File: src/rtl/mul_pkg.sv
// Shared types and elaboration helpers for the sequential Booth multiplier.
// Latency: none (declarations only).
// Backpressure: none (declarations only).
package mul_pkg;

    // Controller states: waiting, retiring digits, one-cycle result strobe
    typedef enum logic [1:0] {
        ST_IDLE   = 2'd0,
        ST_RUN    = 2'd1,
        ST_FINISH = 2'd2
    } state_t;

    // Number of Booth digits needed to cover WIDTH bits plus one extension bit:
    // ceil((width + 1) / digit_bits)
    function automatic int num_digits(input int width, input int digit_bits);
        return (width + digit_bits) / digit_bits;
    endfunction

    // Radix 4, 8 and 16 are the supported recodings
    function automatic bit digit_bits_legal(input int digit_bits);
        return (digit_bits >= 2) && (digit_bits <= 4);
    endfunction

endpackage

File: src/rtl/booth_digit_encoder.sv
// Recodes a (DIGIT_BITS+1)-bit Booth window into sign and magnitude.
// Latency: combinational.
// Backpressure: none.
module booth_digit_encoder #(
    parameter int DIGIT_BITS = 4
) (
    input  logic [DIGIT_BITS:0]   window,
    output logic                  neg,
    output logic [DIGIT_BITS-1:0] mag
);

    localparam int D = DIGIT_BITS;

    // Digit range is -2^(D-1)..+2^(D-1), so D+1 signed bits hold it exactly
    logic [D:0] pos_part;
    logic [D:0] neg_part;
    logic [D:0] val;

    // Weighted window sum: -2^(D-1)*w[D] + w[D-1:1] + w[0], then sign/magnitude split
    always_comb begin
        pos_part = {2'b00, window[D-1:1]} + {{D{1'b0}}, window[0]};
        neg_part = {1'b0, window[D], {(D-1){1'b0}}};
        val      = pos_part - neg_part;
        neg      = val[D];
        // |val| <= 2^(D-1) < 2^D, so the low D bits of the negation are the magnitude
        mag      = neg ? ((~val[D-1:0]) + {{(D-1){1'b0}}, 1'b1}) : val[D-1:0];
    end

endmodule

File: src/rtl/booth_seq_multiplier.sv
// Sequential radix-2^DIGIT_BITS Booth multiplier (MULT/MULTU), one digit per clock, LSD first.
// Latency: N = ceil((WIDTH+1)/DIGIT_BITS) cycles from Start edge to Done; 1..N with BOOTH_ZERO_SKIP_EN.
// Backpressure: Start is ignored while Busy; a Start during the Done cycle is accepted back-to-back.
module booth_seq_multiplier
    import mul_pkg::*;
#(
    parameter int WIDTH      = 32,
    parameter int DIGIT_BITS = 4
) (
    input  logic               Clk,
    input  logic               Reset_n,
    input  logic               Start,
    input  logic               Signed,
    input  logic [WIDTH-1:0]   A,
    input  logic [WIDTH-1:0]   B,
    output logic               Busy,
    output logic               Done,
    output logic [2*WIDTH-1:0] Product
);

    localparam int D   = DIGIT_BITS;
    localparam int N   = num_digits(WIDTH, D);
    localparam int NB  = N * D;              // extended multiplier width
    localparam int PPW = WIDTH + D + 1;      // signed partial product width
    localparam int PW  = 2 * WIDTH;          // product width
    localparam int SW  = PW + D + 1;         // sign-extended partial product before shift
    localparam int CW  = $clog2(N + 1);

    if (!digit_bits_legal(DIGIT_BITS)) begin : g_bad_digit_bits
        $error("booth_seq_multiplier: DIGIT_BITS must be 2, 3 or 4");
    end
    if (WIDTH < 4) begin : g_bad_width
        $error("booth_seq_multiplier: WIDTH must be at least 4");
    end

    state_t          state_q;
    logic [CW-1:0]   cnt_q;
    logic [NB:0]     bx_q;      // bit 0 holds the current window's bit k*D-1
    logic [WIDTH:0]  a_ext_q;
    logic [PW-1:0]   acc_q;
    logic [PW-1:0]   product_q;

    logic            dig_neg;
    logic [D-1:0]    dig_mag;

    booth_digit_encoder #(
        .DIGIT_BITS (D)
    ) u_enc (
        .window (bx_q[D:0]),
        .neg    (dig_neg),
        .mag    (dig_mag)
    );

    logic signed [PPW-1:0] a_wide;
    logic signed [PPW-1:0] mag_wide;
    logic signed [PPW-1:0] pp_mag;
    logic signed [PPW-1:0] pp;
    logic [SW-1:0]         pp_ext;
    logic [PW-1:0]         pp_shift;
    logic [PW-1:0]         acc_nxt;
    logic [NB:0]           bx_nxt;
    logic [NB:0]           bx_load;
    logic [WIDTH:0]        a_load;
    logic                  last_digit;
    logic                  finish_now;
    int                    shamt;

    // Digit x A partial product, weighted by 2^(k*D) and added into the product-width accumulator
    always_comb begin
        a_wide   = {{D{a_ext_q[WIDTH]}}, a_ext_q};
        mag_wide = {{(PPW-D){1'b0}}, dig_mag};
        pp_mag   = a_wide * mag_wide;
        pp       = dig_neg ? -pp_mag : pp_mag;
        pp_ext   = {{(SW-PPW){pp[PPW-1]}}, pp};
        shamt    = int'(cnt_q) * D;
        // Anything above bit 2*WIDTH-1 is discarded by the final truncation anyway
        pp_shift = PW'(pp_ext << shamt);
        acc_nxt  = acc_q + pp_shift;
        // Arithmetic shift keeps the extension bits consistent for the next window
        bx_nxt   = $signed(bx_q) >>> D;
        bx_load  = {{(NB-WIDTH){Signed & B[WIDTH-1]}}, B, 1'b0};
        a_load   = {Signed & A[WIDTH-1], A};
        last_digit = (cnt_q == CW'(N - 1));
`ifdef BOOTH_ZERO_SKIP_EN
        // Remaining bits all equal means every later digit recodes to zero
        finish_now = last_digit | (&bx_nxt) | ~(|bx_nxt);
`else
        finish_now = last_digit;
`endif
    end

    // Controller plus datapath: capture on accepted Start, retire one digit per RUN cycle
    always_ff @(posedge Clk or negedge Reset_n) begin
        if (!Reset_n) begin
            state_q   <= ST_IDLE;
            cnt_q     <= '0;
            bx_q      <= '0;
            a_ext_q   <= '0;
            acc_q     <= '0;
            product_q <= '0;
        end else begin
            case (state_q)
                ST_IDLE, ST_FINISH: begin
                    if (Start) begin
                        state_q <= ST_RUN;
                        cnt_q   <= '0;
                        bx_q    <= bx_load;
                        a_ext_q <= a_load;
                        acc_q   <= '0;
                    end else begin
                        state_q <= ST_IDLE;
                    end
                end
                ST_RUN: begin
                    acc_q <= acc_nxt;
                    bx_q  <= bx_nxt;
                    cnt_q <= cnt_q + CW'(1);
                    if (finish_now) begin
                        state_q   <= ST_FINISH;
                        product_q <= acc_nxt;
                    end
                end
                default: state_q <= ST_IDLE;
            endcase
        end
    end

    assign Busy    = (state_q == ST_RUN);
    assign Done    = (state_q == ST_FINISH);
    assign Product = product_q;

endmodule
File: config.mk
export PLATFORM = ihp-sg13g2
export DESIGN_NAME = booth_seq_multiplier
export DESIGN_NICKNAME = d
export VERILOG_FILES = /design/src/rtl/mul_pkg.sv /design/src/rtl/booth_digit_encoder.sv /design/src/rtl/booth_seq_multiplier.sv
export SDC_FILE = /design/constraint.sdc
export NUM_CORES = 1
export LEC_CHECK = 0
export BUFFER_PORTS_ARGS = -buffer_cell sg13g2_buf_2
export CAP_MARGIN = 40
export CORE_MARGIN = 35
export CORE_UTILIZATION = 65
export CTS_CLUSTER_DIAMETER = 200
export CTS_CLUSTER_SIZE = 5
export DETAILED_ROUTE_END_ITERATION = 8
export GPL_ROUTABILITY_DRIVEN = 0
export PLACE_DENSITY = 0.82
export SYNTH_ARGS = -nofsm -noshare
export SYNTH_HDL_FRONTEND = slang
export SYNTH_SLANG_ARGS = --single-unit
File: constraint.sdc
create_clock -name Clk -period 12.9 [get_ports Clk]
set_input_delay 2.58 -clock Clk [delete_from_list [all_inputs] [get_ports Clk]]
set_output_delay 2.58 -clock Clk [all_outputs]
set_load 0.02 [all_outputs]
==> results of run 1 <==
-- state kept, by name (all words and copies together), names as in the netlist --
name     count
acc_q       64
bx_q        35
cnt_q        4
Product     64
a_ext_q     33
state_q      2
-- through the flow --
| step | std cells | hold WS [ns] | utilization, % | worst slack [ns] | cell area [µm²] |
|---|---|---|---|---|---|
| 4_1_cts | 3575 | 0.282 | 68.0 | 4.21 | 44400 |
| 5_1_grt | 3575 | 0.294 | 68.0 | 3.31 | 44400 |
| 6_report | 3575 | 0.279 | 68.0 | 3.90 | 44400 |
| 2_1_floorplan | 3599 | 0.263 | - | 6.84 | 43300 |
| 3_5_place_dp | 3517 | 0.275 | 64.3 | 4.24 | 42000 |
| 3_3_place_gp | 3517 | 0.271 | 64.3 | 4.81 | 42000 |
-- logic make-up (layout without fill, tap and decap cells) --
group	Yosys count	count (layout)	share of synthesized area [%]
XOR/XNOR	242	242	8.11
flip-flops	202	202	22.8
multiplexers	65	65	3.00
AND/OR/NAND/NOR	1467	1467	30.4
buffers and inverters	649	625	12.5
AO/OA/AOI/OAI	974	974	23.1
-- worst paths after layout --
kind,from,endpoint,slack (ns),cells past startpoint
setup / recovery,bx_q[1]$_DFFE_PN0P_,acc_q[63]$_DFFE_PN0P_,3.90,41
hold / removal,Product[50]$_DFFE_PN0P_,Product[50]$_DFFE_PN0P_,0.28,2
setup reg to reg,bx_q[1]$_DFFE_PN0P_,acc_q[63]$_DFFE_PN0P_,3.90,41
hold reg to reg,Product[50]$_DFFE_PN0P_,Product[50]$_DFFE_PN0P_,0.28,2
max in group asynchronous,Reset_n,Product[18]$_DFFE_PN0P_,8.75,8
min in group asynchronous,Reset_n,bx_q[18]$_DFFE_PN0P_,2.48,1
-- cells in the final DEF, fill, tap and decap left out, types with 8 or more instances in the layout --
master / synthesis / routed
sg13g2_a22oi_1: 111 / 111
sg13g2_and3_1: 45 / 45
sg13g2_buf_2: 77 / 133
sg13g2_o21ai_1: 447 / 447
sg13g2_nand2b_1: 52 / 52
sg13g2_or3_1: 36 / 36
sg13g2_dfrbpq_1: 202 / 202
sg13g2_xor2_1: 61 / 61
sg13g2_nand4_1: 75 / 75
sg13g2_nor4_2: 13 / 13
sg13g2_and4_1: 26 / 26
sg13g2_a21oi_1: 204 / 204
sg13g2_nand3_1: 123 / 123
sg13g2_nand2_1: 476 / 476
sg13g2_nor2b_1: 21 / 21
sg13g2_or2_1: 50 / 50
sg13g2_a21o_1: 93 / 93
sg13g2_nand3b_1: 10 / 10
sg13g2_xnor2_1: 181 / 181
sg13g2_inv_1: 155 / 155
sg13g2_a21oi_2: 14 / 14
sg13g2_a221oi_1: 104 / 104
sg13g2_buf_16: 6 / 48
sg13g2_nor4_1: 34 / 34
sg13g2_mux2_1: 59 / 59
sg13g2_buf_1: 352 / 278
sg13g2_nor2_1: 229 / 229
sg13g2_nor3_1: 96 / 96
sg13g2_nor3_2: 8 / 8
sg13g2_buf_8: 23 / 10
sg13g2_and2_1: 117 / 117
sg13g2_or4_1: 41 / 41
-- worst min-delay path: stages (launching register included) --
cell,delay [ns]
sg13g2_dfrbpq_1,0.17
sg13g2_nand2_1,0.04
sg13g2_o21ai_1,0.04
-- cell type report --
type	count	area share (%)
Sequential cell	202	22.3
Multi-Input combinational cell	2748	63.1
Timing Repair Buffer	411	7.26
Inverter	156	1.92
Clock buffer	58	5.43
-- layer usage --
layer / routed length (µm) / track usage (%)
Metal2: 47400 / 29.4
Metal3: 45000 / 18.8
Metal4: 11400 / 1.42
Metal5: 485 / 0.108
==> results.toml, run 1 <==
[timing]
setup_viol = 0
finalHoldViolCount = 0
number_of_max_fanout_violations_in_the_final_report = 0
maxClockFrequency_ghz = 0.111
finClkSkew_ns = 0.0265
worstMarginPinSlew_ns = 0.827
setup_total_negative_slack_ns = 0
layout_min_cycle_time_ns = 9.00
crit_share_post_route_pct = 69.8
rsz0062_at_grt = "no"
slew_viol_final = 0
max_slew_margin_pct = 67.0

[cells_and_area]
finish.net_count = 3637
nFillCells = 3327
multi_input_comb_area_um2 = 28000
post_route_cells_drive_above_1_share_pct = 6.80
diodes_inserted = 0
syn_to_final_growth_pct = 2.45
sequential_cell_area_um2 = 9900

[floorplanning]
die_w_um = 328
core_area_um2 = 65300
ioPinCount = 134
design.die.area_um2 = 108000
die_height_um = 328
well_tap_count = 0
core.rowCount = 67
initial_util_pct = 66.4

[setup_path]
path_buf_inv = 7
setup.worst_path.end_class = "flip-flop"
crit_path_kind = "reg -> reg"
critical_path_fanout_max = 8
worst_path_max_delay_cell = "sg13g2_a221oi_1"
crit_path_top_cell_by_count = "sg13g2_buf_1"
critical-path-top-delay-family = "simple AND/OR/NAND/NOR gates"
setup.worst_path.start_class = "flip-flop"
critical_path.max_stage_delay_ns = 0.50
cp.required_ns = 13.11
cp.arrival_ns = 9.21

[clock_tree]
clk_latency_ns = 0.35
post-cts-setup-buffers = 0
ctsResizeCount = 0
clkTransAtPathRegs_ns = 0.02
ctsRootBufferMaster = "sg13g2_buf_8"
cts_tree = "built"
clock_path_buffers = 3
htree_levels = 3
cts_made_buffers = 50
cts-hold-fix-buffers = 0
cts_sinks = 202

[grt]
grt_pass1_vias = 24426
antenna_found_initial = 0
total_gr_overflow = 0
overall_fraction_of_global_route_tracks_in_use_pct = 12.1
grt_pass1_wl_um = 161000
maximum_number_of_pins_on_one_net_before_global_route_repair = 9

[yosys]
synth_largest_type_area_fraction_pct = 22.8
synth_cells = 3599
yosysTopAreaCell = "sg13g2_dfrbpq_1"
ys_warn_count = 1
ys_seq_elements = 202
netlist_area_um2 = 43300
netlist-cell-type-count = 42
dominantRegCellSynth = "sg13g2_dfrbpq_1"
netlist_top_cells_area = "sg13g2_dfrbpq_1 23%, sg13g2_o21ai_1 9.4%, sg13g2_nand2_1 8.0%"
synth_nets = 3667
post-synth-top-count-cell = "sg13g2_nand2_1"
post_synth.cell_area_avg_um2 = 12.0
yosysSeqAreaShare_pct = 22.8
netlist_top_cells_count = "476 x sg13g2_nand2_1, 447 x sg13g2_o21ai_1, 352 x sg13g2_buf_1"

[placed_design]
post-dp-hpwl_um = 85000
total_of_buffers_placed_on_input_and_output_ports = 133

[min_path]
hp-class = "reg -> reg"

[detailed_routing]
wirelength_um = 104000
first_iter_violations = 2351
via_count = 26144
detail_route.vias_per_cell = 7.31
remaining_routing_drc_violations = 0
detailedRoute.firstPassIterationCount = 5
avgRoutedWirePerCell_um = 29.2
ant_nets = 0

[run]
maxCapViolCount = 0

[run_status]
run_status = "complete, no violations"
Power of run 1 is not shown: default switching activity piles up to over one toggle a cycle in this logic, so the estimate is an artifact.
==> run 2, diff against run 1 <==
--- a/config.mk
+++ b/config.mk
@@ -5,15 +5,16 @@
 export SDC_FILE = /design/constraint.sdc
 export NUM_CORES = 1
 export LEC_CHECK = 0
+export ABC_AREA = 1
 export BUFFER_PORTS_ARGS = -buffer_cell sg13g2_buf_2
 export CAP_MARGIN = 40
 export CORE_MARGIN = 35
-export CORE_UTILIZATION = 65
+export CORE_UTILIZATION = 62
 export CTS_CLUSTER_DIAMETER = 200
 export CTS_CLUSTER_SIZE = 5
 export DETAILED_ROUTE_END_ITERATION = 8
 export GPL_ROUTABILITY_DRIVEN = 0
-export PLACE_DENSITY = 0.82
+export PLACE_DENSITY = 0.81
 export SYNTH_ARGS = -nofsm -noshare
 export SYNTH_HDL_FRONTEND = slang
 export SYNTH_SLANG_ARGS = --single-unit
==> constraint.sdc (replaced) <==
create_clock -name Clk -period 8.97 [get_ports Clk]
set_input_delay 1.794 -clock Clk [delete_from_list [all_inputs] [get_ports Clk]]
set_output_delay 1.794 -clock Clk [all_outputs]
set_load 0.02 [all_outputs]
==> results.toml, run 2 <==
[yosys]
synth_cells = 2498
netlist_area_um2 = 30700
yosysTopAreaCell = "sg13g2_dfrbpq_1"
netlist-cell-type-count = 33
yosysSeqAreaShare_pct = 32.2
netlist_top_cells_area = "sg13g2_dfrbpq_1 32%, sg13g2_nand2_1 11%, sg13g2_nand3_1 6.0%"
netlist_top_cells_count = "466 x sg13g2_nand2_1, 247 x sg13g2_inv_1, 229 x sg13g2_nor2_1"
ys_warn_count = 1
synth_largest_type_area_fraction_pct = 32.2
post-synth-top-count-cell = "sg13g2_nand2_1"
post_synth.cell_area_avg_um2 = 12.3
dominantRegCellSynth = "sg13g2_dfrbpq_1"
synth_nets = 2566
ys_seq_elements = 202

[detailed_routing]
avgRoutedWirePerCell_um = 24.6
detailedRoute.firstPassIterationCount = 5
ant_nets = 0
remaining_routing_drc_violations = 0
via_count = 16847
wirelength_um = 66800
first_iter_violations = 1037
detail_route.vias_per_cell = 6.21

[floorplanning]
well_tap_count = 0
design.die.area_um2 = 85600
die_height_um = 293
core_area_um2 = 48700
initial_util_pct = 63.0
die_w_um = 293
ioPinCount = 134
core.rowCount = 58

[placed_design]
total_of_buffers_placed_on_input_and_output_ports = 133
post-dp-hpwl_um = 53800

[setup_path]
critical-path-top-delay-family = "simple AND/OR/NAND/NOR gates"
crit_path_top_cell_by_count = "sg13g2_nand2_2"
setup.worst_path.end_class = "flip-flop"
path_buf_inv = 1
crit_path_kind = "reg -> reg"
number_of_cells_on_the_worst_reg_to_reg_path = 73
worst_path_max_delay_cell = "sg13g2_nand3_1"
worst_r2r_endpoint = "acc_q[60]$_DFFE_PN0P_"
cp.arrival_ns = 7.01
critical_path.max_stage_delay_ns = 0.32
crit-reg2reg-launch = "bx_q[0]$_DFFE_PN0P_"
setup.worst_path.start_class = "flip-flop"
cp.required_ns = 9.17
critical_path_fanout_max = 8
setup.reg_to_reg.worst_slack_ns = 2.16

[timing]
maxClockFrequency_ghz = 0.147
number_of_max_fanout_violations_in_the_final_report = 0
slew_viol_final = 0
crit_share_post_route_pct = 75.9
finalHoldViolCount = 0
layout_min_cycle_time_ns = 6.81
max_slew_margin_pct = 78.8
finClkSkew_ns = 0.0175
worstMarginPinSlew_ns = 0.533
setup_viol = 0
setup_total_negative_slack_ns = 0
rsz0062_at_grt = "no"

[cells_and_area]
final_core_util_pct = 70.5
layout_common_cells = "466 x sg13g2_nand2_1, 247 x sg13g2_inv_1, 229 x sg13g2_nor2_1"
finish.net_count = 2776
layout_commonest_cell = "sg13g2_nand2_1"
syn_to_final_growth_pct = 11.9
diodes_inserted = 0
post_route_cells_drive_above_1_share_pct = 13.0

[clock_tree]
ctsRootBufferMaster = "sg13g2_buf_8"
post-cts-setup-buffers = 0
clock_path_buffers = 3
clk_latency_ns = 0.32
clkTransAtPathRegs_ns = 0.02
htree_levels = 3
cts_made_buffers = 50
ctsResizeCount = 0
cts-hold-fix-buffers = 0
cts_tree = "built"
cts_sinks = 202

[grt]
overall_fraction_of_global_route_tracks_in_use_pct = 9.97
total_gr_overflow = 0
maximum_number_of_pins_on_one_net_before_global_route_repair = 9
grt_pass1_vias = 16055
grt_pass1_wl_um = 104000
antenna_found_initial = 0

[run]
maxCapViolCount = 0

[min_path]
hp-class = "reg -> reg"
hp-start = "Product[52]$_DFFE_PN0P_"
hold-path-cell-count = 2
timing.hold.worst_endpoint = "Product[52]$_DFFE_PN0P_"

[run_status]
run_status = "complete, no violations"
==> run 2: stage by stage <==
step	hold slack [ns]	setup slack, ns	instance area, µm²	cells
2_1_floorplan	0.268	3.54	30700	2498
3_3_place_gp	0.278	2.64	31900	2656
3_5_place_dp	0.282	2.35	31900	2656
4_1_cts	0.289	2.25	34400	2714
5_1_grt	0.306	1.38	34400	2714
6_report	0.291	2.16	34400	2714
==> run 2: tightest hold or removal path, delay by kind of cell (launching register included) <==
family / cells / cell delay [ns]
AO/OA/AOI/OAI: 1 / 0.04
flip-flops: 1 / 0.18
AND/OR/NAND/NOR: 1 / 0.04
==> run 2: final cells by class <==
type / count / area (µm²)
multi-input combinational: 1909 / 18300
fill: 2377 / 14400
sequential: 202 / 9900
clock buffer: 58 / 2410
timing repair buffer: 286 / 2320
inverter: 259 / 1440
==> run 2: layer usage <==
metal	global-route usage, %	wire length (µm)	vias to the layer above
Metal2	24.8	34100	7608
Metal1	-	-	8602
Metal3	15.7	29200	621
Metal5	0	61	-
Metal4	0.268	3570	16
==> run 2: worst max path at each step <==
stage / start / cells after the start / end / slack, ns
global placement: bx_q[0]$_DFFE_PN0P_ / 71 / Product[60]$_DFFE_PN0P_ / 2.64
finish: bx_q[0]$_DFFE_PN0P_ / 73 / acc_q[60]$_DFFE_PN0P_ / 2.16
CTS: bx_q[0]$_DFFE_PN0P_ / 73 / acc_q[60]$_DFFE_PN0P_ / 2.25
floorplan: bx_q[1]$_DFFE_PN0P_ / 75 / acc_q[60]$_DFFE_PN0P_ / 3.54
detailed placement: bx_q[0]$_DFFE_PN0P_ / 72 / Product[60]$_DFFE_PN0P_ / 2.35
global route: bx_q[0]$_DFFE_PN0P_ / 73 / acc_q[60]$_DFFE_PN0P_ / 1.38
==> run 2: cell families (layout without fill, tap and decap cells) <==
logic type | after synthesis | after routing | share of synthesized area, %
and+or+nand+nor | 1222 | 1222 | 33.2
xor gates and xnor gates | 209 | 209 | 9.88
DFF | 202 | 202 | 32.2
muxes | 50 | 50 | 2.95
buffers and inverters | 387 | 603 | 8.21
AOI/OAI and AO/OA | 428 | 428 | 13.6
Power of run 2 is left out for the same reason.
==> run 3, diff against run 2 <==
--- a/config.mk
+++ b/config.mk
@@ -9,12 +9,12 @@
 export BUFFER_PORTS_ARGS = -buffer_cell sg13g2_buf_2
 export CAP_MARGIN = 40
 export CORE_MARGIN = 35
-export CORE_UTILIZATION = 62
+export CORE_UTILIZATION = 56
 export CTS_CLUSTER_DIAMETER = 200
 export CTS_CLUSTER_SIZE = 5
 export DETAILED_ROUTE_END_ITERATION = 8
 export GPL_ROUTABILITY_DRIVEN = 0
-export PLACE_DENSITY = 0.81
+export PLACE_DENSITY = 0.77
 export SYNTH_ARGS = -nofsm -noshare
 export SYNTH_HDL_FRONTEND = slang
 export SYNTH_SLANG_ARGS = --single-unit
==> constraint.sdc (replaced) <==
create_clock -name Clk -period 6.01 [get_ports Clk]
set_input_delay 1.202 -clock Clk [delete_from_list [all_inputs] [get_ports Clk]]
set_output_delay 1.202 -clock Clk [all_outputs]
set_load 0.02 [all_outputs]
==> results.toml, run 3 (synthesized netlist as in run 2, its figures left out) <==
[timing]
maxClockFrequency_ghz = 0.157
crit_share_post_route_pct = 106
number_of_max_fanout_violations_in_the_final_report = 0
max_slew_margin_pct = 85.9
rsz0062_at_grt = "yes"
worstMarginPinSlew_ns = 0.354
layout_min_cycle_time_ns = 6.37
finalHoldViolCount = 0
slew_viol_final = 0
finClkSkew_ns = 0.0180
setup_total_negative_slack_ns = -10.09
setup_viol = 44
final_critical_path_setup_slack_ns = -0.364

[grt]
overall_fraction_of_global_route_tracks_in_use_pct = 9.69
total_gr_overflow = 0
antenna_found_initial = 0
maximum_number_of_pins_on_one_net_before_global_route_repair = 9
grt_pass1_wl_um = 110000
grt_pass1_vias = 16811

[setup_path]
setup.worst_path.start_class = "flip-flop"
critical_path.max_stage_delay_ns = 0.22
crit-reg2reg-launch = "bx_q[0]$_DFFE_PN0P_"
setup.worst_path.end_class = "flip-flop"
cp.required_ns = 6.19
crit_path_top_cell_by_count = "sg13g2_nand2_2"
critical_path_fanout_max = 6
number_of_cells_on_the_worst_reg_to_reg_path = 76
setup.reg_to_reg.worst_slack_ns = -0.36
worst_r2r_endpoint = "acc_q[61]$_DFFE_PN0P_"
crit_path_kind = "reg -> reg"
worst_path_max_delay_cell = "sg13g2_nand3_1"
cp.arrival_ns = 6.55

[floorplanning]
die_height_um = 304
initial_util_pct = 57.0
design.die.area_um2 = 92500
core.rowCount = 61
ioPinCount = 134
core_area_um2 = 53900
die_w_um = 304
well_tap_count = 0

[detailed_routing]
first_iter_violations = 1229
ant_nets = 0
remaining_routing_drc_violations = 0
via_count = 18077
detail_route.vias_per_cell = 6.13
detailedRoute.firstPassIterationCount = 5
avgRoutedWirePerCell_um = 24.8
wirelength_um = 73000

[run_status]
run_status = "finished with violations"
violations = "setup timing"

[clock_tree]
clk_latency_ns = 0.33
cts_tree = "built"
cts-hold-fix-buffers = 0
clock_path_buffers = 3
cts_sinks = 202
cts_made_buffers = 50
clkTransAtPathRegs_ns = 0.02
ctsRootBufferMaster = "sg13g2_buf_8"
htree_levels = 3

[min_path]
hp-start = "Product[53]$_DFFE_PN0P_"
timing.hold.worst_endpoint = "Product[53]$_DFFE_PN0P_"
hold-path-cell-count = 2
hp-class = "reg -> reg"

[cells_and_area]
final_cells = 2949
post_route_cells_drive_above_1_share_pct = 15.9
diodes_inserted = 0
layout_common_cells = "418 x sg13g2_nand2_1, 368 x sg13g2_buf_1, 243 x sg13g2_inv_1"
finish.net_count = 3011
final_core_util_pct = 67.7
syn_to_final_growth_pct = 18.8
multi_input_comb_area_um2 = 18600
nFillCells = 2775
layout_commonest_cell = "sg13g2_nand2_1"
sequential_cell_area_um2 = 9900
post-route-cell-area_um2 = 36500

[placed_design]
cell_total_after_placement = 2667
placed_area_um2 = 32000
total_of_buffers_placed_on_input_and_output_ports = 133
post-dp-hpwl_um = 54800

[run]
maxCapViolCount = 0
[run 3: cell count changes in the layout (fill, tap and decap cells not counted), sizes merged]
cell,before,now
buf,344,579
[run 3: what timing repair did]
action	4_1_cts	5_1_grt
gates resized for setup	26	82
endpoints found under the setup margin	30	66
setup buffers	140	159
pin swaps	23	78
[run 3: how the worst max path moves through the flow]
stage	slack (ns)	start	cells past startpoint	endpoint
after CTS	-0.02	bx_q[0]$_DFFE_PN0P_	74	acc_q[61]$_DFFE_PN0P_
after detailed placement	-0.21	bx_q[0]$_DFFE_PN0P_	74	acc_q[63]$_DFFE_PN0P_
after floorplan	0.58	bx_q[1]$_DFFE_PN0P_	75	acc_q[60]$_DFFE_PN0P_
after global placement	0.12	bx_q[1]$_DFFE_PN0P_	72	Product[63]$_DFFE_PN0P_
after global routing	-0.83	bx_q[0]$_DFFE_PN0P_	79	Product[63]$_DFFE_PN0P_
final	-0.36	bx_q[0]$_DFFE_PN0P_	76	acc_q[61]$_DFFE_PN0P_
[run 3: area by class of cell]
cell class                      instances  share of cell area (%)
Inverter                              259                    3.97
Multi-Input combinational cell       1909                    51.1
Clock buffer                           58                    6.62
Timing Repair Buffer                  521                    11.2
Sequential cell                       202                    27.2
[run 3: worst max-delay path, delay by kind of cell (launching register included)]
family                 cells  cell delay [ns]
XOR/XNOR                   5             0.76
buffers and inverters      7             0.70
AND/OR/NAND/NOR           60             4.18
flip-flops                 1             0.20
AO/OA/AOI/OAI              4             0.42
[run 3: metrics by stage]
stage                     hold WS, ns  worst slack [ns]
after floorplan                 0.268             0.585
after global placement          0.278             0.120
after global routing            0.301            -0.828
final                           0.287            -0.364
after CTS                       0.291           -0.0180
after detailed placement        0.281            -0.209
[run 3: layer usage]
metal	GRT usage (%)	wire length, µm
Metal2	24.5	37400
Metal3	14.7	30300
Metal4	0.520	5250
Metal5	0	67
Power of run 3 is left out for the same reason.
